`config.mk`:
```
export PLATFORM = ihp-sg13g2
export DESIGN_NAME = fifo_serial_tx
export DESIGN_NICKNAME = d
export VERILOG_FILES = /design/src/rtl/fifo_tx_pkg.sv /design/src/rtl/fifo_serial_tx_bit_timer.sv /design/src/rtl/fifo_serial_tx.sv
export SDC_FILE = /design/constraint.sdc
export NUM_CORES = 1
export LEC_CHECK = 0
export BUFFER_PORTS_ARGS = -buffer_cell sg13g2_buf_2
export CORE_UTILIZATION = 47
export DETAILED_ROUTE_END_ITERATION = 7
export GPL_TIMING_DRIVEN = 0
export MAX_ROUTING_LAYER = Metal4
export PLACE_DENSITY = 0.76
export RECOVER_POWER = 50
export SLEW_MARGIN = 20
export SYNTH_ARGS = -nofsm -noshare
export SYNTH_HDL_FRONTEND = slang
export SYNTH_SLANG_ARGS = --single-unit
export TNS_END_PERCENT = 1
```
`constraint.sdc`:
```
create_clock -name clk -period 1.1 [get_ports clk]
set_input_delay 0.165 -clock clk [delete_from_list [all_inputs] [get_ports clk]]
set_output_delay 0.165 -clock clk [all_outputs]
set_load 0.02 [all_outputs]
```
`src/rtl/fifo_tx_pkg.sv`:
```
// Shared types and defaults for the FIFO serial drain engine.
// Holds the frame FSM encoding and the line idle level.
package fifo_tx_pkg;

    typedef enum logic [1:0] {
        IDLE  = 2'd0,
        START = 2'd1,
        DATA  = 2'd2,
        STOP  = 2'd3
    } tx_state_t;

    localparam int   DATA_W_DEF     = 4;
    localparam int   BIT_CYCLES_DEF = 4;
    localparam logic IDLE_LEVEL     = 1'b1;

endpackage

```
`src/rtl/fifo_serial_tx_bit_timer.sv`:
```
// Purpose: bit-period counter; 'last' marks the final cycle of each BIT_CYCLES period.
// Latency: restart clears the count on the next edge; 'last' is combinational from the count.
// Backpressure: none, free-running while restart is low.
module bit_timer
    import fifo_tx_pkg::*;
#(
    parameter int BIT_CYCLES = BIT_CYCLES_DEF
) (
    input  logic clk,
    input  logic clr,
    input  logic restart,
    output logic last
);

    localparam int CNT_W = (BIT_CYCLES > 1) ? $clog2(BIT_CYCLES) : 1;
    localparam logic [CNT_W-1:0] CNT_MAX = CNT_W'(BIT_CYCLES - 1);

    logic [CNT_W-1:0] cnt;

    // Wrapping on 'last' restarts the period automatically for back-to-back bits.
    always_ff @(posedge clk) begin
        if (clr || restart || last) begin
            cnt <= '0;
        end else begin
            cnt <= cnt + CNT_W'(1);
        end
    end

    assign last = (cnt == CNT_MAX);

endmodule

```
`src/rtl/fifo_serial_tx.sv`:
```
// Purpose: pops the FIFO head and sends it as start/LSB-first data/stop on tx.
// Latency: start bit begins 1 clk after IDLE sees en=1 and fifo_empty=0; frame is (DATA_W+2)*BIT_CYCLES.
// Backpressure: en and fifo_empty are only sampled in IDLE; a started frame always completes.
module fifo_serial_tx
    import fifo_tx_pkg::*;
#(
    parameter int DATA_W     = DATA_W_DEF,
    parameter int BIT_CYCLES = BIT_CYCLES_DEF
) (
    input  logic              clk,
    input  logic              clr,
    input  logic              en,
    input  logic [DATA_W-1:0] fifo_dout,
    input  logic              fifo_empty,
    output logic              fifo_read,
    output logic              tx,
    output logic              busy,
    output logic [7:0]        frames_sent
);

    localparam int IDX_W = (DATA_W > 1) ? $clog2(DATA_W) : 1;
    localparam logic [IDX_W-1:0] IDX_LAST = IDX_W'(DATA_W - 1);

    tx_state_t         state, state_nxt;
    logic [DATA_W-1:0] shift, shift_nxt, shift_sh;
    logic [IDX_W-1:0]  bit_idx, bit_idx_nxt;
    logic              tx_nxt, busy_nxt, read_nxt;
    logic [7:0]        frames_nxt;
    logic              bit_last;

    // Holding the timer in restart while idle makes every timed state start at count 0.
    bit_timer #(
        .BIT_CYCLES (BIT_CYCLES)
    ) u_bit_timer (
        .clk     (clk),
        .clr     (clr),
        .restart (state == IDLE),
        .last    (bit_last)
    );

    assign shift_sh = shift >> 1;

    always_comb begin
        state_nxt   = state;
        shift_nxt   = shift;
        bit_idx_nxt = '0;
        tx_nxt      = IDLE_LEVEL;
        busy_nxt    = 1'b1;
        read_nxt    = 1'b0;
        frames_nxt  = frames_sent;
        unique case (state)
            IDLE: begin
                busy_nxt = 1'b0;
                if (en && !fifo_empty) begin
                    state_nxt = START;
                    shift_nxt = fifo_dout;
                    read_nxt  = 1'b1;
                    tx_nxt    = ~IDLE_LEVEL;
                    busy_nxt  = 1'b1;
                end
            end
            START: begin
                tx_nxt = ~IDLE_LEVEL;
                if (bit_last) begin
                    state_nxt = DATA;
                    tx_nxt    = shift[0];
                end
            end
            DATA: begin
                tx_nxt      = shift[0];
                bit_idx_nxt = bit_idx;
                if (bit_last) begin
                    if (bit_idx == IDX_LAST) begin
                        state_nxt   = STOP;
                        tx_nxt      = IDLE_LEVEL;
                        bit_idx_nxt = '0;
                    end else begin
                        shift_nxt   = shift_sh;
                        tx_nxt      = shift_sh[0];
                        bit_idx_nxt = bit_idx + IDX_W'(1);
                    end
                end
            end
            STOP: begin
                if (bit_last) begin
                    state_nxt  = IDLE;
                    busy_nxt   = 1'b0;
                    frames_nxt = frames_sent + 8'd1;
                end
            end
            default: begin
                state_nxt = IDLE;
                busy_nxt  = 1'b0;
            end
        endcase
    end

    // A reset mid-frame drops the already-popped word; it is never re-read.
    always_ff @(posedge clk) begin
        if (clr) begin
            state       <= IDLE;
            shift       <= '0;
            bit_idx     <= '0;
            tx          <= IDLE_LEVEL;
            busy        <= 1'b0;
            fifo_read   <= 1'b0;
            frames_sent <= 8'd0;
        end else begin
            state       <= state_nxt;
            shift       <= shift_nxt;
            bit_idx     <= bit_idx_nxt;
            tx          <= tx_nxt;
            busy        <= busy_nxt;
            fifo_read   <= read_nxt;
            frames_sent <= frames_nxt;
        end
    end

endmodule

```
## Yosys cells after proc, flatten, opt, wreduce, memory -nomap -nowiden

Index checks and enable logic that the tools add are counted.

- Flip-flop bits (word level): 21
- Word-level logic and storage cells: 54

- Bitwise gates (word level): 2
- Reductions and logical operators: 11
- Equality and inequality tests: 11
- Add/subtract/negate cells: 3
- Muxes and demuxes: 19

Operators by type and width:

| operator | number |
|---|---|
| 2-bit two-way mux | 6 |
| 4-bit two-way mux | 3 |
| 8-bit by 1-bit adder with 8-bit output (second input constant) | 1 |
| 2-bit equality test (second input constant) | 4 |
| 2-bit case mux with 4 select lines | 1 |
| 4-bit case mux with 2 select lines | 1 |
| 1-bit two-way mux | 6 |
| 2-bit by 1-bit != test with 1-bit output (second input constant) | 3 |
| 2-bit != test (second input constant) | 3 |
| 5-bit AND reduction | 1 |
| 2-bit by 1-bit adder with 2-bit output (second input constant) | 2 |
| 4-bit AND reduction | 1 |
| 2-bit OR reduction | 2 |
| 1-bit case mux with 3 select lines | 1 |
| 2-bit by 1-bit equality test with 1-bit output (second input constant) | 1 |
| 2-bit logical NOT | 1 |
| 1-bit logical OR | 2 |
| 1-bit NOT | 2 |
| 1-bit case mux with 2 select lines | 1 |
| 2-bit AND reduction | 1 |
| 2-bit nonzero test | 1 |
| 1-bit logical AND | 1 |
| 1-bit logical NOT | 1 |

## Logic depth before layout (Yosys ltp)

Gate-level depths: netlist of run 1.

- Word-level depth: 4
- Depth in mapped cells: 6
- Gate-level depth less buffers: 4

## Cells and area by module

From an unflattened synthesis of run 1, not the netlist that was laid out.

- Cells, all modules: 106
- Area total of the unflattened synthesis: 1879.7 µm²

By module, submodules not included:

| module | times used | cells an instance | area an instance (µm²) |
|---|---|---|---|
| fifo_serial_tx | 1 | 99 | 1725.5 |
| bit_timer | 1 | 7 | 154.2 |

## Worst setup path after synthesis of run 1

Ideal clock, no wire load.

- Path type: flip-flop to flip-flop
- From: register frames_sent[0]
- To: register frames_sent[6]
- Slack: 0.162 ns
- Library setup time: 0.124 ns
- Arrival: 0.814 ns
- Cell stages (with the launch flop): 5
- Path buffers: 0
- Path through: dfrbpq_1 -> nand4_1 -> nor4_1 -> xnor2_1 -> nor2_1

- Longest elaborated chain between the ends: 1

Ends and longest elaborated chain:

| what | RTL line | RTL |
|---|---|---|
| start, declared | fifo_serial_tx.sv:18 | `output logic [7:0] frames_sent` |
| start signal, assigned | fifo_serial_tx.sv:115 | `frames_sent <= frames_nxt;` |
| 8-bit by 1-bit adder with 8-bit output | fifo_serial_tx.sv:88 | `frames_nxt = frames_sent + 8'd1;` |

No other way between the ends.
A chain may end at the register's enable or synchronous reset.

## Final worst setup path of run 1

- From: register state[1]
- To: register shift[1]

- Longest elaborated chain between the ends: 3
- Elaborated cells on any way between the ends: 8
- Classes of those cells: eq/ne (4); mux (1); reduce/logical (3)

Ends and longest elaborated chain:

| what | RTL line | RTL |
|---|---|---|
| start, declared | fifo_serial_tx.sv:24 | `tx_state_t state, state_nxt;` |
| start signal, assigned | fifo_serial_tx.sv:109 | `state <= state_nxt;` |
| 2-bit equality test / 2-bit logical NOT (equally long branches) | fifo_serial_tx.sv:51 | `unique case (state)` |
| 2-bit != test (no line), or another cell as far along | -- |  |
| 4-bit AND reduction (no line) | -- |  |
| end signal, assigned | fifo_serial_tx.sv:110 | `shift <= shift_nxt;` |
| end, declared | fifo_serial_tx.sv:25 | `logic [DATA_W-1:0] shift, shift_nxt, shift_sh;` |

Parallel ways exist; a longest one is shown, timed or not.

==> results of run 1 <==
cell usage in the layout (no fill, tap or decap), types with 6 or more instances in the layout:
cell type         n
sg13g2_nand2_1    6
sg13g2_nor3_1     8
sg13g2_buf_2     11
sg13g2_buf_1     16
sg13g2_tiehi     21
sg13g2_nand2b_1   6
sg13g2_xnor2_1    8
sg13g2_dfrbpq_1  20
sg13g2_nor2_1    15
power by group through the flow:
stage	Clock (uW)	Sequential, uW	Combinational [uW]
finish	268	1050	60.9
global route	322	1050	68.3
CTS	283	1050	61.4
detailed placement	0	1070	60.7
global placement	0	1070	57.9
floorplan	0	1070	34.7
per-layer routing:
metal	vias to the layer above	part of all wire
Metal2	345	0.57
Metal1	449	-
Metal3	5	0.41
Metal5	-	0
Metal4	0	0.011
critical path, delay by kind of cell, from the launching register on:
family,cells,cell delay [ps]
and+or+nand+nor,2,300
buffers and inverters,3,250
DFF,1,210
AOI/OAI and AO/OA,1,140
synthesized netlist by cell type, types with 3 or more instances:
cell type,instances,area share
sg13g2_a221oi_1,3,0.024
sg13g2_dfrbpq_1,21,0.56
sg13g2_xnor2_1,8,0.063
sg13g2_nor3_1,8,0.039
sg13g2_xor2_1,4,0.031
sg13g2_nor2_1,15,0.059
sg13g2_nor4_1,3,0.018
sg13g2_o21ai_1,4,0.020
sg13g2_nand2_1,7,0.027
sg13g2_a21oi_1,4,0.020
sg13g2_nand3_1,4,0.020
sg13g2_nand2b_1,6,0.029
layout make-up:
| cell class | instances | area [um2] |
|---|---|---|
| plain buffers | 3 | 38.1 |
| tie cells | 21 | 152 |
| inverters | 1 | 5.44 |
| clock inverters | 3 | 16.3 |
| repair buffers | 23 | 209 |
| multi-input cells | 76 | 778 |
| flip-flops and latches | 21 | 1030 |
| fillers | 209 | 1500 |
| clock buffers | 5 | 45.4 |
state kept, by name, indices dropped and copies added, names as in the netlist:
| register | flops |
|---|---|
| bit_idx | 2 |
| tx | 1 |
| u_bit_timer.cnt | 2 |
| fifo_read | 1 |
| busy | 1 |
| frames_sent | 8 |
| shift | 4 |
| state | 2 |
path summary, 6_finish.rpt:
path,end,depth (start not counted)
worst max-delay path,shift[1],6
worst min-delay path,shift[3],3
worst max register to register,shift[1],6
worst min register to register,shift[3],2
repair_timing:
item / in CTS / in global routing
endpoints found under the setup margin: 9 / 6
setup buffers: 1 / 0
cloned: 0 / 0
resized for setup: 6 / 3
pin swaps: 1 / 3
hold buffers: 0 / 0
stage by stage:
step / total power [uW] / cells / setup slack (ps) / area, um2
after floorplan: 1110 / 123 / 162 / 2000
after global placement: 1130 / 141 / 93.7 / 2160
after detailed placement: 1130 / 145 / -119 / 2190
after CTS: 1400 / 154 / -4.50 / 2290
after global routing: 1440 / 153 / 11.0 / 2280
final: 1380 / 153 / 65.8 / 2280
kinds of logic (layout without fill, tap and decap cells):
| logic type | after synthesis | in the layout | synth area share |
|---|---|---|---|
| and+or+nand+nor | 53 | 53 | 0.255 |
| DFF | 21 | 21 | 0.556 |
| AOI/OAI and AO/OA | 11 | 11 | 0.0627 |
| buffers and inverters | 5 | 35 | 0.0284 |
| other | 1 | 21 | 0.00392 |
| xor gates and xnor gates | 12 | 12 | 0.0941 |
==> key figures, run 1 <==
Setup path
  • Reg-to-reg critical path startpoint: state[1]
  • Launching element type of the critical path: flip-flop
  • Endpoint arrival time on the critical path: 1100 ps
  • Worst reg2reg setup slack: between 60 and 70 ps
  • Crit Path Class: flip-flop to flip-flop
  • Critical path's most frequent cell: sg13g2_buf_8
  • Launch point of the critical path: state[1]
  • Critical path data required time: 1170 ps
  • Maximum cell stage delay along the critical path: about 220 ps
  • Largest fanout of any net on the critical path: 8
  • Worst-path cell with the longest stage delay: sg13g2_or3_2
  • Cell Chain, Critical Path: buf_8, buf_8, nand2b_1, buf_4, or3_2, a221oi_1
  • Critical Path End Type: flip-flop

Floorplanning
  • DIE AREA: 9560 um2
  • Starting density of the core: 0.490
  • Well-tap cell count: 0
  • IO Count: 19
  • Die X: around 98 um
  • Placeable Area: 3770 um2
  • Site row count: 16
  • Die outline height: roughly 100 um

Global routing
  • Most utilized layer in the global route result: Metal2
  • First-pass GRT wire length: 4.82 mm
  • Global-route Metal2 utilization: 0.135
  • Metal3 usage: 0.0700
  • Congestion Overflow GR: 0
  • Via count of the first global-routing pass: 795
  • Global routing usage on Metal4: 0
  • Global-route usage over all layers: 0.0684
  • Number of antenna violations at the first check in global routing: 0
  • Pin count of the biggest net entering global routing: 9

Clock tree
  • Number of buffers added by the clock tree synthesis step: 5
  • Buffers from clock root to sink, at most: 2
  • CTS tree: built
  • Clock latency at the later pin of the worst-skew pair: 200 ps
  • Number of levels the H-tree was split into: 2
  • Cell chosen for the clock root: sg13g2_buf_2
  • Number of clock sinks: 21
  • Clock input transition at the sequential cells of the worst setup and hold paths: 70 ps

Final layout
  • Final core utilization: 0.603
  • Layout cell share with drive strength beyond 1: 0.131
  • Count of antenna diodes in the layout: 0
  • Nets: between 150 and 200
  • Area growth syn-to-layout: 22.9%

Flow run
  • Maxcap violations: 0

Detailed routing
  • Metal3 wirelength from detailed routing: 1.24 mm
  • DRC violation count after routing: 0
  • Detailed-route vias per instance: about 5.2
  • Routed wire length: 2.98 mm
  • Metal4 Routed Length: between 30 and 40 um
  • Routed length per instance: 19.5 um
  • Residual antenna-violating net count after detailed routing: 0
  • Iteration-0 DRC count of the detailed router: 67
  • Number of vias in the routed layout: 799
  • Drt pass-1 iters: 4
  • Metal2 routed wirelength after detailed routing: 1.71 mm

Status
  • Outcome: completed

Pwr
  • Cell-internal power: 1170 uW
  • Combinational share of power: 0.044
  • Power per cell area: between 600 and 700 nW/um2
  • Power dissipated by switching net loads: 215 uW
  • Switching portion of total power: 0.156
  • Standby leakage power: about 0.10 uW
  • Sequential share of power: 0.762
  • Part of the total power dissipated in the clock network: 0.194
  • Worst vdd ir: 3080 uV

Logic synthesis
  • Instance count of the mapped netlist: 103
  • Number of synthesis warnings: 1
  • Unique masters post-synth: 24
  • Total standard cell area after synthesis: 1850 um2
  • Sequential cell area fraction in the yosys report: 0.556
  • Average footprint of a synthesized cell: roughly 18 um2
  • Synth Flop Type: sg13g2_dfrbpq_1
  • Count of state elements after synthesis: 21

STA
  • WHS: approximately 140 ps
  • RSZ-0062 raised after global routing: no
  • Hold Fails Final Rpt: 0
  • Highest achievable clock rate: between 0.9 and 1 GHz
  • Period utilisation layout: 0.940
  • Max-slew violation total from the final report: 0
  • Number of max-fanout violations in the final report: 0
  • Setup Skew: 7.09 ps
  • Final total negative setup slack: 0 ps
  • Least-Margin Pin Slew: 298 ps
  • Fin crit period: 1030 ps
  • Slew headroom: 0.881
  • Total of endpoints with negative setup slack in the final report: 0

Min path
  • Type of the worst min-delay path: primary input to flip-flop
  • Hold path startpoint: fifo_dout[3]

Placement
  • Number of port buffers: 18
  • Detailed placer's ending HPWL: 2.30 mm
  • Final RePlAce weighted congestion: 0.555
Note: power is estimated with default switching activity, not from simulation.
==> inputs of run 2 (changes only) <==
PLACE_DENSITY = 0.77   (was 0.76)
==> key figures, run 2 (synthesis results as in run 1) <==
Final layout
  • Layout fillers: 210
  • Non-filler instance count after layout: roughly 160
  • Leading cell types in the layout, fill and taps excluded: sg13g2_tiehi (21), sg13g2_dfrbpq_1 (20), sg13g2_buf_1 (16)
  • Nets: 162
  • Layout cell share with drive strength beyond 1: 0.135
  • Leading registers by flop count: frames_sent: 8 flops, shift: 4 flops
  • Largest register by flop count: frames_sent
  • Most common cell after layout, fill and taps aside: sg13g2_tiehi
  • Count of antenna diodes in the layout: 0
  • Max reg flops: 8
  • Final core utilization: 0.610
  • Area growth syn-to-layout: 24.3%

Pwr
  • Worst vdd ir: 2690 uV
  • Standby leakage power: 0.0990 uW
  • Power per cell area: 599 nW/um2
  • Overall power after layout: 1380 uW

STA
  • Worst-case setup margin in the final layout: ~55 ps
  • RSZ-0062 raised after global routing: yes
  • Number of max-fanout violations in the final report: 0
  • Least-Margin Pin Slew: 321 ps
  • Highest achievable clock rate: 0.957 GHz
  • Slew headroom: 0.872
  • Max-slew violation total from the final report: 0
  • Total of endpoints with negative setup slack in the final report: 0
  • Fin crit period: 1050 ps
  • Period utilisation layout: 0.950
  • Setup Skew: a little under 6 ps
  • Hold Fails Final Rpt: 0

Detailed routing
  • Number of vias in the routed layout: 841
  • DRC violation count after routing: 0
  • Drt pass-1 iters: 4
  • Routed length per instance: 20.0 um
  • Routed wire length: approximately 3.1 mm
  • Detailed-route vias per instance: 5.43
  • Residual antenna-violating net count after detailed routing: 0
  • Iteration-0 DRC count of the detailed router: 59

Setup path
  • Cell Chain, Critical Path: buf_8, buf_8, nand2b_1, buf_2, buf_8, or3_2, a221oi_1
  • Crit Path Class: flip-flop to flip-flop
  • Maximum cell stage delay along the critical path: 200 ps
  • Critical Path End Type: flip-flop
  • Critical path's most frequent cell: sg13g2_buf_8
  • Endpoint arrival time on the critical path: roughly 1100 ps
  • Largest fanout of any net on the critical path: 8
  • Critical path data required time: between 1000 and 1500 ps
  • Launching element type of the critical path: flip-flop
  • Worst-path cell with the longest stage delay: sg13g2_dfrbpq_1

Global routing
  • Number of antenna violations at the first check in global routing: 0
  • First-pass GRT wire length: 5.10 mm
  • Via count of the first global-routing pass: slightly below 900
  • Global-route usage over all layers: 0.0699
  • Congestion Overflow GR: 0
  • Pin count of the biggest net entering global routing: 9

Clock tree
  • CTS tree: built
  • Clock input transition at the sequential cells of the worst setup and hold paths: ~60 ps
  • Number of levels the H-tree was split into: 2
  • Cell chosen for the clock root: sg13g2_buf_2
  • Number of clock sinks: 21
  • Clock latency at the later pin of the worst-skew pair: 200 ps
  • Number of buffers added by the clock tree synthesis step: 5
  • Buffers from clock root to sink, at most: 2

Floorplanning
  • IO Count: 19
  • Starting density of the core: 0.490
  • Die outline height: roughly 98 um
  • Placeable Area: around 3800 um2
  • Die X: 97.8 um
  • Well-tap cell count: 0
  • DIE AREA: 9560 um2
  • Site row count: 16

Placement
  • Worst setup slack before clock tree synthesis: -150 ps
  • Cell count after placement: 145
  • Final RePlAce weighted congestion: about 0.57
  • Detailed placer's ending HPWL: 2.37 mm
  • Number of port buffers: 18

Min path
  • Type of the worst min-delay path: primary input to flip-flop

Flow run
  • Maxcap violations: 0

Status
  • Outcome: completed
## run 2: area by class of cell
cell class              count  area (um2)  area share
multi-input cells          76         777       0.338
flip-flops and latches     21        1030       0.448
repair buffers             24         227      0.0986
inverters                   1        5.44     0.00237
tie cells                  21         152      0.0662
clock inverters             3        16.3     0.00710
clock buffers               5        45.4      0.0197
plain buffers               4        47.2      0.0205
## run 2: power breakdown
group | total, uW | internal [uW] | switching (uW)
combinational | 61.8 | 23.7 | 38.1
clock | 261 | 98.9 | 162
sequential | 1060 | 1050 | 9.81
## run 2: path summary, 6_finish.rpt
| path | startpoint | end | slack (ps) | cells after the start |
|---|---|---|---|---|
| worst min register to register | shift[3] | shift[3] | 320 | 2 |
| worst max-delay path | state[1] | shift[0] | 50 | 7 |
| worst min-delay path | fifo_dout[3] | shift[3] | 140 | 3 |
| worst max register to register | state[1] | shift[0] | 50 | 7 |
## run 2: worst max-delay path, delay by kind of cell (launching register included)
kind / cells / cell delay [ps]
and+or+nand+nor: 2 / 240
AOI/OAI and AO/OA: 1 / 140
DFF: 1 / 200
buffers and inverters: 4 / 320
## run 2: what timing repair did
action / 4_1_cts / 5_1_grt
pin swaps: 3 / 4
resized for setup: 6 / 3
setup endpoints to repair: 10 / 6
hold buffers: 0 / 0
setup buffers: 0 / 2
gates cloned: 0 / 0
## run 2: through the flow
step / hold WS (ps) / TNS [ps] / area, um2
2_1_floorplan: 275 / 0 / 2000
3_3_place_gp: 295 / 0 / 2160
3_5_place_dp: 306 / -817 / 2190
4_1_cts: 132 / 0 / 2280
5_1_grt: 114 / -15.9 / 2300
6_report: 142 / 0 / 2300
## run 2: layer usage
metal	GRT usage	up-vias	wire (um)
Metal1	-	451	-
Metal2	0.129	378	1780
Metal3	0.0777	12	1280
Metal4	0	0	46
Metal5	-	-	0
==> inputs of run 3 (changes only) <==
==> constraint.sdc (replaced) <==
create_clock -name clk -period 1.1 [get_ports clk]
set_input_delay 0 -clock clk [delete_from_list [all_inputs] [get_ports clk]]
set_output_delay 0 -clock clk [all_outputs]
set_load 0.02 [all_outputs]
==> key figures, run 3 (synthesis results as in run 1) <==
Status
  • Outcome: completed

Final layout
  • Final core utilization: 0.611
  • Most common cell after layout, fill and taps aside: sg13g2_tiehi
  • Leading cell types in the layout, fill and taps excluded: sg13g2_tiehi (21), sg13g2_dfrbpq_1 (20), sg13g2_buf_1 (16)
  • Nets: around 160
  • Count of antenna diodes in the layout: 0
  • Final Instance Area: between 2000 and 2500 um2
  • Non-filler instance count after layout: 156
  • Largest register by flop count: frames_sent
  • Leading registers by flop count: frames_sent: 8 flops, shift: 4 flops
  • Max reg flops: 8
  • Layout fillers: 209
  • Layout cell share with drive strength beyond 1: 0.128
  • Area growth syn-to-layout: 24.6%

Floorplanning
  • DIE AREA: 9560 um2
  • Die X: slightly below 100 um
  • Die outline height: 97.8 um
  • Placeable Area: 3770 um2
  • Site row count: 16
  • Starting density of the core: 0.490
  • IO Count: 19
  • Well-tap cell count: 0

Global routing
  • First-pass GRT wire length: 5.18 mm
  • Pin count of the biggest net entering global routing: 9
  • Congestion Overflow GR: 0
  • Number of antenna violations at the first check in global routing: 0
  • Global-route usage over all layers: 0.0712
  • Via count of the first global-routing pass: 880

Setup path
  • Maximum cell stage delay along the critical path: around 220 ps
  • Cell Chain, Critical Path: buf_8, nand2b_1, buf_2, buf_8, or3_2, a221oi_1
  • Reg-to-reg critical path startpoint: state[1]
  • Launching element type of the critical path: flip-flop
  • Critical path's most frequent cell: sg13g2_buf_8
  • Worst-path cell with the longest stage delay: sg13g2_dfrbpq_1
  • Critical path data required time: 1160 ps
  • Largest fanout of any net on the critical path: 8
  • Worst reg2reg setup slack: around 69 ps
  • Endpoint arrival time on the critical path: 1090 ps
  • Crit Path Class: flip-flop to flip-flop
  • Critical Path End Type: flip-flop
  • Worst reg2reg path endpoint: shift[0]
  • Worst r2r path cells: 6

Clock tree
  • Number of clock sinks: 21
  • Buffers from clock root to sink, at most: 2
  • Number of buffers added by the clock tree synthesis step: 5
  • Clock latency at the later pin of the worst-skew pair: 200 ps
  • Number of levels the H-tree was split into: 2
  • CTS tree: built
  • Cell chosen for the clock root: sg13g2_buf_2
  • Clock input transition at the sequential cells of the worst setup and hold paths: 60 ps

Min path
  • Type of the worst min-delay path: primary input to flip-flop
  • Hold worst-path end: fifo_read
  • Hold path startpoint: en
  • Hold Path Stages: 3

Pwr
  • Power per cell area: 601 nW/um2
  • Worst vdd ir: 2710 uV
  • Power dissipated by switching net loads: 213 uW
  • Combinational share of power: 0.049
  • Cell-internal power: 1170 uW
  • Part of the total power dissipated in the clock network: 0.189
  • Switching portion of total power: 0.154
  • Standby leakage power: approximately 0.1 uW
  • Overall power after layout: 1390 uW
  • Sequential share of power: 0.762

STA
  • Hold Fails Final Rpt: 0
  • Least-Margin Pin Slew: 198 ps
  • Fin crit period: 1030 ps
  • Final total negative setup slack: 0 ps
  • Max-slew violation total from the final report: 0
  • Number of max-fanout violations in the final report: 0
  • Total of endpoints with negative setup slack in the final report: 0
  • Period utilisation layout: 0.937
  • RSZ-0062 raised after global routing: no
  • Highest achievable clock rate: between 0.9 and 1 GHz
  • Setup Skew: 6.24 ps
  • Slew headroom: 0.921

Placement
  • Cell count after placement: around 150
  • Detailed placer's ending HPWL: 2.37 mm
  • Final RePlAce weighted congestion: 0.570
  • Cell area after placement: 2190 um2
  • Number of port buffers: 18

Detailed routing
  • Residual antenna-violating net count after detailed routing: 0
  • Drt pass-1 iters: 3
  • Metal4 Routed Length: roughly 96 um
  • Metal3 wirelength from detailed routing: between 1 and 1.5 mm
  • Iteration-0 DRC count of the detailed router: 61
  • Routed wire length: 3.19 mm
  • Routed length per instance: 20.4 um
  • Number of vias in the routed layout: 840
  • DRC violation count after routing: 0
  • Detailed-route vias per instance: 5.38
  • Metal2 routed wirelength after detailed routing: 1.79 mm

Flow run
  • Maxcap violations: 0
run 3: per-layer routing:
layer / vias up / share of wire / GRT usage
Metal5: - / 0 / -
Metal2: 370 / 0.56 / 0.133
Metal3: 16 / 0.41 / 0.0781
Metal1: 454 / - / -
Metal4: 0 / 0.030 / 0
run 3: layout make-up:
class	instances	area, um2	area share
Inverter	1	5.44	0.00236
Multi-Input combinational cell	76	773	0.335
Sequential cell	21	1030	0.447
Buffer	3	23.6	0.0102
Clock inverter	3	16.3	0.00708
Tie cell	21	152	0.0661
Clock buffer	5	45.4	0.0197
Timing Repair Buffer	26	259	0.113
run 3: metrics by stage:
stage / hold WS (ps) / worst slack (ps)
finish: 29.7 / 69.5
global route: 28.3 / 14.5
CTS: 28.5 / 2.22
detailed placement: 188 / -150
global placement: 188 / 95.9
floorplan: 110 / 162
run 3: power by group through the flow:
stage                     sequential [uW]  clock (uW)  combinational (uW)
after floorplan                      1070           0                34.7
after global placement               1070           0                58.1
after detailed placement             1070           0                61.3
after CTS                            1050         275                66.6
after global routing                 1050         309                76.1
final                                1060         262                67.4
run 3: what timing repair did:
action / 4_1_cts / 5_1_grt
setup buffers: 0 / 2
pin swaps: 3 / 3
endpoints found under the hold margin: 2 / 0
endpoints found under the setup margin: 10 / 6
gates resized for setup: 6 / 3
hold buffers: 2 / 0
run 3: how the worst max path moves through the flow:
| stage | from | end | slack, ps | cells past startpoint |
|---|---|---|---|---|
| after floorplan | frames_sent[0] | frames_sent[6] | 160 | 4 |
| after global placement | state[0] | frames_sent[7] | 100 | 4 |
| after detailed placement | state[1] | shift[2] | -150 | 8 |
| after CTS | state[1] | shift[2] | 2 | 7 |
| after global routing | u_bit_timer.cnt[0] | shift[2] | 10 | 3 |
| final | state[1] | shift[0] | 70 | 6 |
run 3: critical path: cells and delay by family, from the launching register on:
| kind | cells | cell delay (ps) |
|---|---|---|
| AOI/OAI and AO/OA | 1 | 160 |
| buffers and inverters | 3 | 270 |
| DFF | 1 | 220 |
| and+or+nand+nor | 2 | 240 |
